File: src/rtl/cga_mic_stack_pkg.sv
// Shared definitions for the microprogram stack controller.
// Latency: n/a (types and constants only).
// Backpressure: n/a.
// Contents: command encodings, depth width and default depth, slice-control
// bundle type and the three slice-control patterns (hold, push, pop).
package cga_mic_stack_pkg;

  localparam int DEPTH_W       = 3;
  localparam int DEPTH_MAX_DEF = 4;

  typedef enum logic [1:0] {
    CMD_NOP   = 2'b00,
    CMD_PUSH  = 2'b01,
    CMD_POP   = 2'b10,
    CMD_FLUSH = 2'b11
  } cmd_e;

  // Slice-mode controls, registered together in the top module.
  typedef struct packed {
    logic s3;
    logic s3n;
    logic s4s3n;
    logic s4ns3n;
    logic load;
    logic sclk_en;
  } ctrl_t;

  // Recirculate: slices keep their contents, no shift clock.
  localparam ctrl_t CTRL_HOLD = '{s3: 1'b0, s3n: 1'b1, s4s3n: 1'b0, s4ns3n: 1'b1,
                                  load: 1'b0, sclk_en: 1'b0};
  // Shift down one level and load the new top entry.
  localparam ctrl_t CTRL_PUSH = '{s3: 1'b0, s3n: 1'b1, s4s3n: 1'b1, s4ns3n: 1'b0,
                                  load: 1'b1, sclk_en: 1'b1};
  // Shift up one level, exposing the next entry on top.
  localparam ctrl_t CTRL_POP  = '{s3: 1'b1, s3n: 1'b0, s4s3n: 1'b0, s4ns3n: 1'b0,
                                  load: 1'b1, sclk_en: 1'b1};

endpackage

File: src/rtl/cga_mic_stack_depth.sv
// Saturating stack-depth counter with sticky overflow/underflow flags.
// Latency: 1 cycle from accepted operation pulse to updated depth/flags.
// Backpressure: none; the caller presents only accepted, mutually exclusive pulses.
// Ports: clk, rst (sync, active-high); push/pop/flush accepted-op pulses;
//   err_clr clears flags; depth, empty, full, ovf, unf outputs.
module cga_mic_stack_depth
  import cga_mic_stack_pkg::*;
#(
  parameter int DEPTH_MAX = DEPTH_MAX_DEF
) (
  input  logic               clk,
  input  logic               rst,
  input  logic               push,
  input  logic               pop,
  input  logic               flush,
  input  logic               err_clr,
  output logic [DEPTH_W-1:0] depth,
  output logic               empty,
  output logic               full,
  output logic               ovf,
  output logic               unf
);

  localparam logic [DEPTH_W-1:0] DMAX = DEPTH_W'(DEPTH_MAX);

  always_comb begin
    empty = (depth == '0);
    full  = (depth == DMAX);
  end

  always_ff @(posedge clk) begin
    if (rst) begin
      depth <= '0;
      ovf   <= 1'b0;
      unf   <= 1'b0;
    end else begin
      // A push at full still shifts the slices (bottom entry lost) but the
      // count saturates; a pop at empty leaves the count at zero.
      if (flush)
        depth <= '0;
      else if (push && !full)
        depth <= depth + 1'b1;
      else if (pop && !empty)
        depth <= depth - 1'b1;

      // New error in the same cycle as a clear wins.
      ovf <= (push && full)  || (ovf && !err_clr);
      unf <= (pop  && empty) || (unf && !err_clr);
    end
  end

endmodule

File: src/rtl/cga_mic_stack_ctrl.sv
// Microprogram stack controller: decodes stack commands into bit-slice mode controls.
// Latency: 1 cycle from command acceptance to registered controls and depth.
// Backpressure: CMD_READY = !HOLD; commands are accepted only on CMD_VALID && CMD_READY.
// Ports: MCLK, RST (sync, active-high); CMD/CMD_VALID/HOLD/ERR_CLR inputs;
//   CMD_READY; S3, S3N, S4S3N, S4NS3N, LOAD, SCLK_EN slice controls;
//   DEPTH, EMPTY, FULL, OVF, UNF status.
module cga_mic_stack_ctrl
  import cga_mic_stack_pkg::*;
#(
  parameter int DEPTH_MAX = DEPTH_MAX_DEF
) (
  input  logic               MCLK,
  input  logic               RST,
  input  logic [1:0]         CMD,
  input  logic               CMD_VALID,
  input  logic               HOLD,
  input  logic               ERR_CLR,
  output logic               CMD_READY,
  output logic               S3,
  output logic               S3N,
  output logic               S4S3N,
  output logic               S4NS3N,
  output logic               LOAD,
  output logic               SCLK_EN,
  output logic [DEPTH_W-1:0] DEPTH,
  output logic               EMPTY,
  output logic               FULL,
  output logic               OVF,
  output logic               UNF
);

  logic  accept;
  cmd_e  cmd;
  logic  push_acc;
  logic  pop_acc;
  logic  flush_acc;
  ctrl_t ctrl_nxt;
  ctrl_t ctrl_q;

  assign CMD_READY = !HOLD;
  assign accept    = CMD_VALID && !HOLD;
  assign cmd       = cmd_e'(CMD);

  always_comb begin
    ctrl_nxt  = CTRL_HOLD;
    push_acc  = 1'b0;
    pop_acc   = 1'b0;
    flush_acc = 1'b0;
    if (accept) begin
      case (cmd)
        CMD_PUSH: begin
          push_acc = 1'b1;
          ctrl_nxt = CTRL_PUSH;
        end
        CMD_POP: begin
          pop_acc = 1'b1;
          // Popping an empty stack must not disturb the slices.
          if (!EMPTY)
            ctrl_nxt = CTRL_POP;
        end
        CMD_FLUSH: flush_acc = 1'b1;
        default:   ;
      endcase
    end
  end

  always_ff @(posedge MCLK) begin
    if (RST)
      ctrl_q <= CTRL_HOLD;
    else
      ctrl_q <= ctrl_nxt;
  end

  assign S3      = ctrl_q.s3;
  assign S3N     = ctrl_q.s3n;
  assign S4S3N   = ctrl_q.s4s3n;
  assign S4NS3N  = ctrl_q.s4ns3n;
  assign LOAD    = ctrl_q.load;
  assign SCLK_EN = ctrl_q.sclk_en;

  cga_mic_stack_depth #(
    .DEPTH_MAX(DEPTH_MAX)
  ) u_depth (
    .clk    (MCLK),
    .rst    (RST),
    .push   (push_acc),
    .pop    (pop_acc),
    .flush  (flush_acc),
    .err_clr(ERR_CLR),
    .depth  (DEPTH),
    .empty  (EMPTY),
    .full   (FULL),
    .ovf    (OVF),
    .unf    (UNF)
  );

endmodule

File: config.mk
export PLATFORM = ihp-sg13g2
export DESIGN_NAME = cga_mic_stack_ctrl
export DESIGN_NICKNAME = d
export VERILOG_FILES = /design/src/rtl/cga_mic_stack_pkg.sv /design/src/rtl/cga_mic_stack_depth.sv /design/src/rtl/cga_mic_stack_ctrl.sv
export SDC_FILE = /design/constraint.sdc
export NUM_CORES = 1
export LEC_CHECK = 0
export ABC_CLOCK_PERIOD_IN_PS = 1100
export BUFFER_PORTS_ARGS = -buffer_cell sg13g2_buf_2
export CAP_MARGIN = 40
export CORE_AREA = 20 20 83 86
export CTS_BUF_LIST = sg13g2_buf_4 sg13g2_buf_8
export DETAILED_ROUTE_END_ITERATION = 10
export DIE_AREA = 0 0 103 106
export PLACE_DENSITY_LB_ADDON = 0.08
export REMOVE_ABC_BUFFERS = 1
export SLEW_MARGIN = 20
export SYNTH_ARGS = -nofsm -noshare
export SYNTH_HDL_FRONTEND = slang
export SYNTH_SLANG_ARGS = --single-unit
File: constraint.sdc
create_clock -name MCLK -period 1.1 [get_ports MCLK]
set_input_delay 0.22 -clock MCLK [delete_from_list [all_inputs] [get_ports MCLK]]
set_output_delay 0.22 -clock MCLK [all_outputs]
set_load 0.01 [all_outputs]
File: ihp-sg13g2_excerpts/config.mk
# Some lines of ihp-sg13g2/config.mk
# A value set with ?= is a default, which the design's own settings replace.
export DONT_USE_CELLS += \
sg13g2_lgcp_1 \
sg13g2_sighold \
sg13g2_slgcp_1 \
sg13g2_dfrbp_2
export MIN_ROUTING_LAYER    ?= Metal2
export MAX_ROUTING_LAYER    ?= Metal5
File: ihp-sg13g2_excerpts/tech.lef
# Some lines of ihp-sg13g2/lef/sg13g2_tech.lef
LAYER Metal1
  TYPE ROUTING ;
  DIRECTION HORIZONTAL ;
  PITCH 0.42 ;
  WIDTH 0.16 ;
END Metal1
LAYER Metal2
  TYPE ROUTING ;
  DIRECTION VERTICAL ;
  PITCH 0.48 ;
  WIDTH 0.20 ;
END Metal2
LAYER Metal3
  TYPE ROUTING ;
  DIRECTION HORIZONTAL ;
  PITCH 0.42 ;
  WIDTH 0.20 ;
END Metal3
LAYER Metal4
  TYPE ROUTING ;
  DIRECTION VERTICAL ;
  PITCH 0.48 ;
  WIDTH 0.20 ;
END Metal4
LAYER Metal5
  TYPE ROUTING ;
  DIRECTION HORIZONTAL ;
  PITCH 0.42 ;
  WIDTH 0.20 ;
END Metal5
# Some lines of ihp-sg13g2/lef/sg13g2_stdcell.lef
SITE CoreSite
  CLASS CORE ;
  SIZE 0.48 BY 3.78 ;
END CoreSite
File: ihp-sg13g2_excerpts/setRC.tcl
# Some lines of ihp-sg13g2/setRC.tcl
# kohm/um and pF/um, for estimates until the routed wires are extracted.
set_layer_rc -layer Metal2 -resistance 2.53519E-03 -capacitance 1.69121E-04
set_layer_rc -layer Metal3 -resistance 1.54329E-03 -capacitance 1.82832E-04
set_layer_rc -layer Metal4 -resistance 6.31424E-04 -capacitance 1.66454E-04
set_layer_rc -layer Metal5 -resistance 6.84051E-04 -capacitance 8.57431E-05
set_wire_rc -signal -resistance 2.07259E-03 -capacitance 1.73072E-04
set_wire_rc -clock -resistance 2.48603E-03 -capacitance 1.44812E-04
File: ihp-sg13g2_excerpts/cells.lib
/* An excerpt, not the whole library; the values are those that the flow read. Cells: for some kinds
   of gate, the type with the most total area after synthesis of run 1. It also covers part of the
   worst setup path after layout of run 1. Delay tables are given for some arcs of that path, cut to
   the rows and columns near its slews and loads. Further tables are examples, with their first few
   index points only. Everything else is left out. */
/* ihp-sg13g2/lib/sg13g2_stdcell_typ_1p20V_25C.lib */
library (sg13g2_stdcell_typ_1p20V_25C) {
  delay_model : table_lookup;
  capacitive_load_unit (1,pf);
  leakage_power_unit : "1pW";
  time_unit : "1ns";
  voltage_unit : "1V";
  nom_temperature : 25;
  nom_voltage : 1.2;
  operating_conditions (sg13g2_stdcell_typ_1p20V_25C) {
    process : 1;
    temperature : 25;
    voltage : 1.2;
  }
  lu_table_template (TIMING_DELAY_7x7ds1) {
    variable_1 : input_net_transition;
    variable_2 : total_output_net_capacitance;
  }
  power_lut_template (passive_POWER_7x1ds1) {
    variable_1 : input_transition_time;
  }
  cell (sg13g2_a21oi_1) {
    area : 9.072;
    cell_leakage_power : 114.477;
    pin (Y) {
      direction : "output";
      function : "!((A1*A2)+B1)";
    }
    pin (A1) {
      direction : "input";
      capacitance : 0.00301392;
      rise_capacitance : 0.00298592;
      fall_capacitance : 0.00304192;
    }
    pin (A2) {
      direction : "input";
      capacitance : 0.00304949;
      rise_capacitance : 0.00309582;
      fall_capacitance : 0.00300316;
    }
    pin (B1) {
      direction : "input";
      capacitance : 0.00287829;
      rise_capacitance : 0.0029488;
      fall_capacitance : 0.00280779;
    }
  }
  cell (sg13g2_and4_1) {
    area : 14.5152;
    cell_leakage_power : 151.909;
    pin (X) {
      direction : "output";
      function : "(A*B*C*D)";
    }
    pin (A) {
      direction : "input";
      capacitance : 0.00236977;
      rise_capacitance : 0.0023564;
      fall_capacitance : 0.00238314;
    }
    pin (B) {
      direction : "input";
      capacitance : 0.00249579;
      rise_capacitance : 0.00253026;
      fall_capacitance : 0.00246131;
    }
    pin (C) {
      direction : "input";
      capacitance : 0.00249119;
      rise_capacitance : 0.00253497;
      fall_capacitance : 0.00244741;
    }
    pin (D) {
      direction : "input";
      capacitance : 0.00249915;
      rise_capacitance : 0.00255237;
      fall_capacitance : 0.00244592;
    }
  }
  cell (sg13g2_buf_2) {
    area : 9.072;
    pin (X) {
      direction : "output";
      function : "A";
      timing () {
        related_pin : "A";
        timing_sense : positive_unate;
        timing_type : combinational;
        cell_rise (TIMING_DELAY_7x7ds1) {
          index_1 ("0.174, 0.3294");
          index_2 ("0.001, 0.0468");
          values ( \
            "0.117733, 0.190429", \
            "0.152792, 0.229717" \
          );
        }
      }
    }
    pin (A) {
      direction : "input";
      capacitance : 0.00261926;
      rise_capacitance : 0.002663;
      fall_capacitance : 0.00257552;
    }
  }
  cell (sg13g2_dfrbpq_1) {
    area : 48.9888;
    cell_leakage_power : 510.516;
    pin (Q) {
      direction : "output";
      function : "IQ";
      timing () {
        related_pin : "CLK";
        timing_sense : non_unate;
        timing_type : rising_edge;
        cell_fall (TIMING_DELAY_7x7ds1) {
          index_1 ("0.0186, 0.0966");
          index_2 ("0.0234, 0.039, 0.0648");
          values ( \
            "0.209118, 0.243731, 0.300859", \
            "0.246853, 0.281603, 0.338701" \
          );
        }
      }
    }
    pin (CLK) {
      direction : "input";
      capacitance : 0.00276968;
      rise_capacitance : 0.00296935;
      fall_capacitance : 0.00253673;
      internal_power () {
        rise_power (passive_POWER_7x1ds1) {
          index_1 ("0.0186, 0.0966");
          values ( \
            "0.0110468, 0.0106605" \
          );
        }
      }
    }
    pin (D) {
      direction : "input";
      capacitance : 0.00141962;
      rise_capacitance : 0.00140953;
      fall_capacitance : 0.00142972;
    }
    pin (RESET_B) {
      direction : "input";
      capacitance : 0.00508666;
      rise_capacitance : 0.00509659;
      fall_capacitance : 0.00507838;
    }
    ff (IQ,IQN) {
      clear : "RESET_B'";
      clocked_on : "CLK";
      next_state : "D";
    }
  }
  cell (sg13g2_inv_1) {
    area : 5.4432;
    cell_leakage_power : 63.0032;
    pin (Y) {
      direction : "output";
      function : "!(A)";
    }
    pin (A) {
      direction : "input";
      capacitance : 0.00286745;
      rise_capacitance : 0.0029192;
      fall_capacitance : 0.00281571;
    }
  }
  cell (sg13g2_nor2b_1) {
    area : 9.072;
    cell_leakage_power : 130.258;
    pin (Y) {
      direction : "output";
      function : "!(A+!B_N)";
    }
    pin (A) {
      direction : "input";
      capacitance : 0.00292348;
      rise_capacitance : 0.00299738;
      fall_capacitance : 0.00284958;
    }
    pin (B_N) {
      direction : "input";
      capacitance : 0.00226593;
      rise_capacitance : 0.00229613;
      fall_capacitance : 0.00223574;
    }
  }
  cell (sg13g2_nor3_1) {
    area : 9.072;
    pin (Y) {
      direction : "output";
      function : "!(A+B+C)";
      timing () {
        related_pin : "C";
        timing_sense : negative_unate;
        timing_type : combinational;
        cell_rise (TIMING_DELAY_7x7ds1) {
          index_1 ("0.0966, 0.174");
          index_2 ("0.001, 0.0234, 0.039");
          values ( \
            "0.079928, 0.28532, 0.42247", \
            "0.0963977, 0.315647, 0.452484" \
          );
        }
      }
    }
    pin (A) {
      direction : "input";
      capacitance : 0.00301098;
      rise_capacitance : 0.00297013;
      fall_capacitance : 0.00305182;
    }
    pin (B) {
      direction : "input";
      capacitance : 0.00302226;
      rise_capacitance : 0.00301265;
      fall_capacitance : 0.00303188;
    }
    pin (C) {
      direction : "input";
      capacitance : 0.00289876;
      rise_capacitance : 0.00297618;
      fall_capacitance : 0.00282134;
    }
  }
}
# The excerpt's cells in the synthesized netlist of run 1
# cell count total_area_um2
set synth_cell_usage {}
lappend synth_cell_usage {dfrbpq_1 10 489.9}
lappend synth_cell_usage {a21oi_1 4 36.3}
lappend synth_cell_usage {nor2b_1 4 36.3}
lappend synth_cell_usage {inv_1 6 32.7}
lappend synth_cell_usage {and4_1 2 29.0}
lappend synth_cell_usage {nor3_1 2 18.1}
lappend synth_cell_usage {{types not in the excerpt (14)} 25 237.6}
lappend synth_cell_usage {total 53 879.9}

# Worst setup path after layout of run 1, arc by arc
# Loads are pin plus wire capacitance. Wire resistance can move a delay away from a plain table lookup.
dict set report layout_launch {
  kind {register to output}
  launch_clk_at_ns 0.1651
}
# cell pins edge_in_out input_wire_delay_ns input_slew_ns output_load_pF arc_delay_ns
set layout_arcs {}
lappend layout_arcs {dfrbpq_1 {CLK -> Q} {rise -> fall} 0.0000 0.0389 0.0346 0.2433}
lappend layout_arcs {nor3_1 {C -> Y} {fall -> rise} 0.0007 0.1115 0.0204 0.2628}
lappend layout_arcs {buf_2 {A -> X} {rise -> rise} 0.0002 0.2857 0.0124 0.1617}
dict set report layout_path_end {
  t_arrival_ns 0.8339
  required_time_ns 0.8800
  slack_ns 0.0461
}

==> results of run 1 <==
==> layout by cell type, fill, tap and decap left out <==
cell type / Yosys / final
a21oi_1: 4 / 4
a221oi_1: 1 / 1
a22oi_1: 3 / 3
and2_1: 2 / 2
and4_1: 2 / 2
buf_2: 0 / 20
buf_4: 0 / 3
dfrbpq_1: 10 / 10
inv_1: 6 / 6
nand2_1: 2 / 2
nand2b_1: 2 / 2
nand3_1: 3 / 3
nand3b_1: 1 / 1
nor2_1: 3 / 3
nor2b_1: 4 / 4
nor2b_2: 2 / 2
nor3_1: 2 / 2
nor4_1: 1 / 1
o21ai_1: 2 / 2
or2_1: 1 / 1
tiehi: 1 / 10
==> cell families after synthesis <==
family | Yosys count
simple gates | 25
compound gates | 10
other cells | 1
buf+inv | 7
flops | 10
==> worst paths after layout <==
check | from | to | slack (ps) | depth (start not counted)
max reg2reg | u_depth.depth[0] | S4NS3N | 200 | 4
min reg2reg | u_depth.unf | u_depth.unf | 330 | 2
min | RST | u_depth.ovf | 230 | 2
max | u_depth.depth[0] | EMPTY | 50 | 2
==> stage by stage <==
| stage | utilization, % | instances | hold WS [ps] | total power (uW) | worst slack (ps) |
|---|---|---|---|---|---|
| after floorplan | - | 61 | 276 | 512 | 251 |
| after global placement | 29.7 | 81 | 326 | 530 | 76.3 |
| after detailed placement | 29.7 | 81 | 324 | 529 | 88.3 |
| after CTS | 30.8 | 84 | 228 | 707 | 19.0 |
| after global routing | 30.8 | 84 | 242 | 723 | -45.3 |
| final | 30.8 | 84 | 228 | 699 | 46.1 |
==> power by group through the flow <==
| stage | combinational [uW] | sequential [uW] | clock [uW] |
|---|---|---|---|
| finish | 38.7 | 485 | 175 |
| CTS | 39.0 | 485 | 183 |
| detailed placement | 39.0 | 490 | 0 |
| floorplan | 21.2 | 491 | 0 |
| global placement | 39.6 | 490 | 0 |
| global route | 44.1 | 484 | 195 |
==> sequential cells by signal (all words and copies together), names as in the netlist <==
register       flops
u_depth.unf        1
S3N                1
u_depth.ovf        1
S3                 1
u_depth.depth      3
LOAD               1
S4NS3N             1
S4S3N              1
==> area by class of cell <==
cell class                      instances  area share, %
Sequential cell                        10           42.1
Multi-Input combinational cell         35           29.5
Timing Repair Buffer                   20           15.6
Tie cell                               10           6.24
Clock buffer                            3           3.74
Inverter                                6           2.81
==> critical path, cell delays in order (launching register included) <==
cell	delay (ps)
dfrbpq_1	240
nor3_1	260
buf_2	160
==> per-layer routing <==
metal | track usage, % | up-vias
Metal5 | 0 | -
Metal4 | 0 | 0
Metal3 | 4.02 | 4
Metal2 | 5.93 | 177
Metal1 | - | 246
==> results.md, run 1 <==
- Cts-stage hold buffer count: 0
- RePlAce Congestion: 0.510
- Power per Cell Area: 601 nW/um^2
- Grt ovf: 0
- Die height: 106 um
- Post-Syn Instances: 53
- Synth top area cells: dfrbpq_1 56%, a21oi_1 4.1%, nor2b_1 4.1%
- Share of cells above drive strength 1: 29.8%
- Top Metal Used: Metal4
- Vias per std cell: 5.08
- Yosys warns: 1
- Max-fanout violation count: 0
- Max cap viols: 0
- # IOs: 21
- HP Class: input pin to flip-flop
- DR iter-0 viols: 17
- Initial antenna violation count: 0
- # setup viols final: 0
- Final Routed Wirelength: 1.75 mm
- Synth unique cells: 20
- # fillers: 268
- PortBufs: 20
- Register area: 490 um^2
- Global-route wire length before repair: 2.72 mm
- Crit path required time: 880 ps
- Post-synthesis mux area share: 0%
- CTS root buf: buf_4
- Top-count cell post-synth: dfrbpq_1
- Clock Tree Buf Depth: 2
- Seq cells post-synth: 10
- Measured slew at the worst slew-check pin: 286 ps
- Ys flop type: dfrbpq_1
- Final instance area: 1160 um^2
- Main combinational cell family by area after synthesis: simple AND/OR/NAND/NOR gates
- Metal2 WL: 936 um
- # H-tree levels: 1
- Post-synthesis compound-gate area fraction: 11.5%
- Total Die Area: 10900 um^2
- N_taps: 0
- Mapped cell area: 880 um^2
- CTS buffer count: 3
- Nets: 93
- Power share of the clock group: 25.1%
- Initial Utilization: 23.3%
- CP startpoint kind: flip-flop
- Metal4 WL: 13 um
- Die Wd: 103 um
- Post-synth top cells: 10 x dfrbpq_1, 6 x inv_1, 4 x a21oi_1, 4 x nor2b_1
- Clk Latency, worst-skew pair: 170 ps
- Overall via count from detail_route: 427
- Sw frac: 13.8%
- Switching power of the nets: 96.3 uW
- Setup Skew: 0.948 ps
- WL Metal3: 801 um
- Post-cts sizing count: 0
- Drt drc: 0
- FP Rows: 16
- Simple-Gate Fraction of Synth Area: 27.4%
- Pleak: 0.164 uW
- XOR/XNOR share of the synthesized area: 0%
- Clock Pin Slew Worst Setup and Hold Paths: 40 ps
- Logic pwr share: 5.5%
- ANT cells: 0
- Peak supply drop: 1.53 mV
- Crit path DAT: 830 ps
- Cell taking the most area after synthesis: dfrbpq_1
- Post-DP Area: 1120 um^2
- Register share of total power: 69.4%
- Vias in the first global route: 431
- Area Overhead vs Synth: 32.2%
- Placeable Area: 3770 um^2
- Seq/Total Area, Yosys: 55.7%
- GRT Overall Usage: 2.42%
- DRT Pass-1 Iters: 3
- CTS tree: done
- HPWL Detailed: 1.46 mm
- Crit. End Element: output pin
- RSZ-0062 raised after global routing: true
- Slew Limit Fails: 0
- Multi-input gate area: 343 um^2
- Post-CTS setup buffer count: 0
- Largest net degree at the start of global routing: 9
- Post-synth top area share: 55.7%
- Final period utilization: 95.8%
- Final Hold Viols: 0
- Setup tns final: 0 ps
- Tmin final: 1050 ps
- Internal Power: 602 uW
- Post-route ant nets: 0
- Fmax: 949 MHz
- DR WL/cell: 20.8 um
- Status: finished, final reports clean
- Clock sink count: 10
- Mean Syn Cell Area: 16.6 um^2
- Max_slew headroom: 88.6%
- CP max FO: 8
- Kind of critical path: flip-flop to output pin
No activity file was read; power rests on OpenSTA's default activity.
==> inputs of run 2 (changes only) <==
--- a/config.mk
+++ b/config.mk
@@ -13,4 +13,5 @@
 export DETAILED_ROUTE_END_ITERATION = 10
 export DIE_AREA = 0 0 103 106
+export GPL_TIMING_DRIVEN = 0
 export PLACE_DENSITY_LB_ADDON = 0.08
 export REMOVE_ABC_BUFFERS = 1
==> constraint.sdc (replaced) <==
create_clock -name MCLK -period 1.1 [get_ports MCLK]
set_input_delay 0.11 -clock MCLK [delete_from_list [all_inputs] [get_ports MCLK]]
set_output_delay 0.11 -clock MCLK [all_outputs]
set_load 0.01 [all_outputs]
==> run 2 against run 1 <==
Fmax up 11%. Worst hold slack worse by 120 ps. Design area unchanged. Sequential cell count unchanged. Sequential share of layout area unchanged. Largest cell class unchanged.
==> results.md, run 2 (synthesis gave the netlist of run 1 again) <==
- Status: finished, final reports clean
- Clock sink count: 10 (unchanged)
- Clk Latency, worst-skew pair: 170 ps (about the same)
- Fmax: 1050 MHz (+11%)
- Final period utilization: 86.6% (-9.2 points)
- Worst path cell trace: nor3_1, buf_2
- Finished Layout Cells: 84 (unchanged)
- Most frequent cells in the layout: 20 x buf_2, 10 x dfrbpq_1, 10 x tiehi
- Vias per std cell: 4.93 (-3.0%)
- Die height: 106 um (unchanged)
- Measured slew at the worst slew-check pin: 296 ps (+10.4 ps)
- Cts-stage hold buffer count: 0 (unchanged)
- CP startpoint kind: flip-flop
- Final Hold Viols: 0 (unchanged)
- Crit path required time: 990 ps (+110 ps)
- Power per Cell Area: 603 nW/um^2 (+0.31%)
- # H-tree levels: 1 (unchanged)
- Power share of the clock group: 25.3% (+0.2 points)
- Pleak: 0.164 uW (-0.24%)
- RePlAce Congestion: 0.513 (+0.73%)
- Max_slew headroom: 88.2% (-0.41 points)
- Slew Limit Fails: 0 (unchanged)
- Final setup margin: 148 ps (+102 ps)
- Post-CTS setup buffer count: 0 (unchanged)
- HPWL Detailed: 1.46 mm (-0.44%)
- Place WS: 180 ps (+91.4 ps)
- CTS buffer count: 3 (unchanged)
- Register share of total power: 69.2% (-0.2 points)
- Drt drc: 0 (unchanged)
- Area Overhead vs Synth: 32.2% (unchanged)
- Largest register FFs: 3 (unchanged)
- Internal Power: 602 uW (about the same)
- Register area: 490 um^2 (unchanged)
- Crit. End Element: output pin
- Global-route wire length before repair: 2.84 mm (+4.2%)
- # setup viols final: 0 (unchanged)
- N_taps: 0 (unchanged)
- Multi-input gate area: 343 um^2 (unchanged)
- Final Routed Wirelength: 1.78 mm (+1.8%)
- Largest net degree at the start of global routing: 9 (unchanged)
- Logic pwr share: 5.5% (about the same)
- Largest stage delay on the critical path: 270 ps (about the same)
- Tmin final: 952 ps (-102 ps)
- Max-fanout violation count: 0 (unchanged)
- Clock Tree Buf Depth: 2 (unchanged)
- Design Power: 701 uW (+0.31%)
- Initial Utilization: 23.3% (unchanged)
- DR iter-0 viols: 8 (-9)
- GRT Overall Usage: 2.53% (+0.12 points)
- Setup Skew: 3.51 ps (+2.56 ps)
- Commonest non-fill, non-tap cell in the layout: buf_2
- HP Class: input pin to flip-flop
- # IOs: 21 (unchanged)
- # fillers: 270 (+0.75%)
- Nets: 93 (unchanged)
- Overall via count from detail_route: 414 (-3.0%)
- DR WL/cell: 21.2 um (+1.8%)
- Max cap viols: 0 (unchanged)
- Peak supply drop: 2.86 mV (+87%)
- CTS tree: done
- CTS root buf: buf_4
- Die Wd: 103 um (unchanged)
- ANT cells: 0 (unchanged)
- Post-route ant nets: 0 (unchanged)
- Largest Register: u_depth.depth
- Finished Core Util: 30.8% (unchanged)
- Grt ovf: 0 (unchanged)
- Clock Pin Slew Worst Setup and Hold Paths: 40 ps (about the same)
- Vias in the first global route: 466 (+8.1%)
- Share of cells above drive strength 1: 29.8% (unchanged)
- CP max FO: 8 (unchanged)
- Placeable Area: 3770 um^2 (unchanged)
- Kind of critical path: flip-flop to output pin
- Initial antenna violation count: 0 (unchanged)
- PortBufs: 20 (unchanged)
- Dpl cells: 81 (unchanged)
- DRT Pass-1 Iters: 3 (unchanged)
- Post-cts sizing count: 0 (unchanged)
- Crit-path slowest cell: nor3_1
- Sw frac: 14.1% (+0.27 points)
- Crit path DAT: 840 ps (about the same)
- Setup tns final: 0 ps (unchanged)
- RSZ-0062 raised after global routing: false
- FP Rows: 16 (unchanged)
- Switching power of the nets: 98.5 uW (+2.3%)
- Total Die Area: 10900 um^2 (unchanged)
## run 2: cell counts in the layout (fill, tap and decap cells not counted)
No cell type changed its count.
## run 2: layer usage
layer / vias to the layer above / global-route usage (%) / wire length, um
Metal1: 242 / - / -
Metal2: 170 / 6.25 / 984
Metal3: 2 / 4.18 / 792
Metal4: 0 / 0 / 5
Metal5: - / 0 / 0
## run 2: path summary, 6_finish.rpt
check	from	endpoint	slack, ps	cells after the start
setup / recovery	u_depth.depth[0]	EMPTY	150	2
hold / removal	RST	u_depth.unf	110	2
setup reg to reg	u_depth.depth[0]	S4NS3N	180	4
hold reg to reg	u_depth.unf	u_depth.unf	330	2
## run 2: cell type report
cell class	instances	area share, %
Clock buffer	3	3.74
Inverter	6	2.81
Multi-Input combinational cell	35	29.5
Sequential cell	10	42.1
Tie cell	10	6.24
Timing Repair Buffer	20	15.6
## run 2: stage by stage
| step | hold slack [ps] | area, um^2 |
|---|---|---|
| floorplan | 166 | 938 |
| global placement | 294 | 1120 |
| detailed placement | 287 | 1120 |
| CTS | 108 | 1160 |
| global route | 117 | 1160 |
| finish | 111 | 1160 |
## run 2: power groups by stage
stage / sequential, uW / clock [uW] / combinational [uW]
after floorplan: 491 / 0 / 21.2
after global placement: 490 / 0 / 39.4
after detailed placement: 490 / 0 / 39.0
after CTS: 484 / 189 / 39.0
after global routing: 484 / 204 / 44.4
final: 485 / 177 / 38.7
## run 2: worst max-delay path: cells and delay by family, from the launching register on
kind | cells | cell delay [ps]
and+or+nand+nor | 1 | 270
DFF | 1 | 240
buffers and inverters | 1 | 160
==> inputs of run 3 (changes only) <==
ABC_AREA = 1   (was default)
==> run 3 against run 2 <==
Clock power is essentially flat. Count of clock-buffer cells in the layout is the same. Synthesized cell count grew 25%. Non-clock buffer count is the same. Via count grew 4.8%. Combinational power grew 79%. Worst setup slack gained 16 ps. Power grew 6.0%. Highest routed layer is now Metal3.
==> results.md, run 3 <==
- Worst r2r dst: u_depth.depth[2]
- Die height: 106 um (unchanged)
- Clock Pin Slew Worst Setup and Hold Paths: 40 ps (about the same)
- Status: finished, final reports clean
- DR iter-0 viols: 3 (-5)
- Logic pwr share: 9.3% (+3.8 points)
- # IOs: 21 (unchanged)
- RSZ-0062 raised after global routing: false
- Drt drc: 0 (unchanged)
- Global-route wire length before repair: 2.87 mm (+1.3%)
- HPWL Detailed: 1.52 mm (+4.6%)
- Area Overhead vs Synth: 29.9%
- Post-route ant nets: 0 (unchanged)
- CTS tree: done
- DR WL/cell: 18.3 um (-14%)
- Max_slew headroom: 93.4% (+5.2 points)
- Nets: 106 (+14%)
- Initial Utilization: 25.0% (+1.7 points)
- Crit-path slowest cell: dfrbpq_1
- Clock Tree Buf Depth: 2 (unchanged)
- Grt ovf: 0 (unchanged)
- Register share of total power: 66.9% (-2.3 points)
- Main combinational cell family by area after synthesis: simple AND/OR/NAND/NOR gates
- Reg2reg path depth: 8 (+4)
- Crit path DAT: 990 ps (+150 ps)
- Clk Latency, worst-skew pair: 170 ps (about the same)
- CP startpoint kind: flip-flop
- # setup viols final: 0 (unchanged)
- CP max FO: 5 (-3)
- Yosys warns: 1 (unchanged)
- ANT cells: 0 (unchanged)
- Final Routed Wirelength: 1.78 mm (-0.28%)
- Sw frac: 16.4% (+2.3 points)
- Post-cts sizing count: 0 (unchanged)
- Slew Limit Fails: 0 (unchanged)
- Synth unique cells: 20 (unchanged)
- Hold EP: u_depth.unf
- Clock sink count: 10 (unchanged)
- Share of cells above drive strength 1: 32.0% (+2.2 points)
- Place WS: 163 ps (-16.7 ps)
- Post-synth top cells: 13 x nor2_1, 12 x inv_1, 10 x dfrbpq_1
- Seq/Total Area, Yosys: 51.8% (-3.8 points)
- Hold Path Stages: 2 (unchanged)
- Vias per std cell: 4.47 (-9.2%)
- Internal Power: 621 uW (+3.1%)
- FF-to-FF setup slack: 160 ps (-20 ps)
- Metal4 WL: 0 um (-100%)
- Seq cells post-synth: 10 (unchanged)
- DRT Pass-1 Iters: 2 (-1)
- Cts-stage hold buffer count: 0 (unchanged)
- Die Wd: 103 um (unchanged)
- CTS buffer count: 3 (unchanged)
- GRT Overall Usage: 2.50% (-0.029 points)
- N_taps: 0 (unchanged)
- Cell taking the most area after synthesis: dfrbpq_1
- Top-count cell post-synth: nor2_1
- Placeable Area: 3770 um^2 (unchanged)
- Ys flop type: dfrbpq_1
- Synth top area cells: dfrbpq_1 52%, nor2_1 10%, inv_1 6.9%
- Final period utilization: 85.1% (-1.4 points)
- Metal2 WL: 955 um (-2.9%)
- Crit Reg-Reg Startpoint: u_depth.depth[0]
- Kind of critical path: flip-flop to flip-flop
- Fmax: 1070 MHz (+1.7%)
- Post-CTS setup buffer count: 0 (unchanged)
- PortBufs: 20 (unchanged)
- HP Class: input pin to flip-flop
- Switching power of the nets: 122 uW (+24%)
- Hold path start: RST
- Largest Register: u_depth.depth
- FP Rows: 16 (unchanged)
- Finished Core Util: 32.5% (+1.7 points)
- Initial antenna violation count: 0 (unchanged)
- Total Die Area: 10900 um^2 (unchanged)
- # fillers: 283 (+4.8%)
- Crit. End Element: flip-flop
- # H-tree levels: 1 (unchanged)
- Mapped cell area: 945 um^2 (+7.4%)
- Mean Syn Cell Area: 14.3 um^2 (-14%)
- Crit path required time: 1160 ps (+170 ps)
- Final setup margin: 164 ps (+15.8 ps)
- Vias in the first global route: 497 (+6.7%)
- Setup tns final: 0 ps (unchanged)
- CTS root buf: buf_4
- Worst hold slack: 86.9 ps (-24.3 ps)
- Largest net degree at the start of global routing: 7 (-2)
- Setup Skew: 1.04 ps (-2.47 ps)
- Post-Syn Instances: 66 (+25%)
- Max-fanout violation count: 0 (unchanged)
- RePlAce Congestion: 0.505 (-1.6%)
- Post-synth top area share: 51.8% (-3.8 points)
- CP dominant cell by count: nand2_1
- Power per Cell Area: 605 nW/um^2 (+0.39%)
- Most frequent cells in the layout: 20 x buf_2, 13 x nor2_1, 12 x inv_1
- Max cap viols: 0 (unchanged)
- Overall via count from detail_route: 434 (+4.8%)
- Peak supply drop: 1.99 mV (-31%)
- Commonest non-fill, non-tap cell in the layout: buf_2
- XOR/XNOR share of the synthesized area: 3.07% (+3.1 points)
- Simple-Gate Fraction of Synth Area: 24.8% (-2.7 points)
- Measured slew at the worst slew-check pin: 167 ps (-129 ps)
- Worst path cell trace: nor2_1, nand2_1, nand2_1, a21oi_1, nand2_1, nand2_1, nor2_1, nor2b_2
- Post-synthesis mux area share: 0% (unchanged)
- Pleak: 0.158 uW (-3.5%)
- Largest stage delay on the critical path: 230 ps (-40 ps)
- WL Metal3: 821 um (+3.7%)
- Post-synthesis compound-gate area fraction: 9.97% (-1.6 points)
- Final Hold Viols: 0 (unchanged)
- Tmin final: 936 ps (-15.8 ps)
- Power share of the clock group: 23.8% (-1.5 points)
- Largest register FFs: 3 (unchanged)
[run 3: changes by cell type after synthesis, moves of 2 or more]
cell / before / now
and2_1: 2 / 0
and4_1: 2 / 0
inv_1: 6 / 12
nand2_1: 2 / 9
nand2_2: 0 / 2
nand3_1: 3 / 1
nor2_1: 3 / 13
nor2_2: 0 / 2
nor2b_1: 4 / 0
nor3_1: 2 / 0
[run 3: routing by layer]
layer,vias up,part of all wire [%],global-route usage (%)
Metal3,0,46,4.15
Metal5,-,0,0
Metal4,0,0,0
Metal1,257,-,-
Metal2,177,54,6.16
[run 3: power groups by stage]
stage               logic [uW]  registers [uW]  clock network (uW)
floorplan                 38.4             504                   0
global placement          70.2             502                   0
detailed placement        70.6             502                   0
CTS                       70.8             497                 187
global route              79.1             497                 200
finish                    69.3             497                 177
[run 3: worst max-delay path, delay by kind of cell, from the launching register on]
family / cells / cell delay (ps)
flops: 1 / 230
simple gates: 7 / 510
compound gates: 1 / 90
[run 3: how the worst max path moves through the flow]
stage | depth (start not counted) | startpoint | end | slack (ps)
after CTS | 8 | u_depth.depth[0] | u_depth.depth[2] | 150
after detailed placement | 10 | HOLD | u_depth.depth[2] | 160
final | 8 | u_depth.depth[0] | u_depth.depth[2] | 160
after global placement | 7 | u_depth.depth[0] | u_depth.depth[2] | 150
after global routing | 8 | u_depth.depth[0] | u_depth.depth[2] | 60
after floorplan | 8 | u_depth.depth[0] | u_depth.depth[2] | 250
[run 3: metrics by stage]
step	cells	instance area, um^2	power (uW)
floorplan	74	1000	542
global placement	94	1180	573
detailed placement	94	1180	573
CTS	97	1230	755
global route	97	1230	776
finish	97	1230	743
[run 3: cell families after synthesis]
kind of cell,after synthesis
AOI/OAI and AO/OA,9
buffers and inverters,15
other,1
and+or+nand+nor,29
DFF,10
xor gates and xnor gates,2
[run 3: area by class of cell]
class	instances	area [um^2]	area share, %
clock buffers	3	43.5	3.55
inverters	14	83.5	6.79
multi-input cells	40	357	29.1
flip-flops and latches	10	490	39.9
tie cells	10	72.6	5.91
repair buffers	20	181	14.8
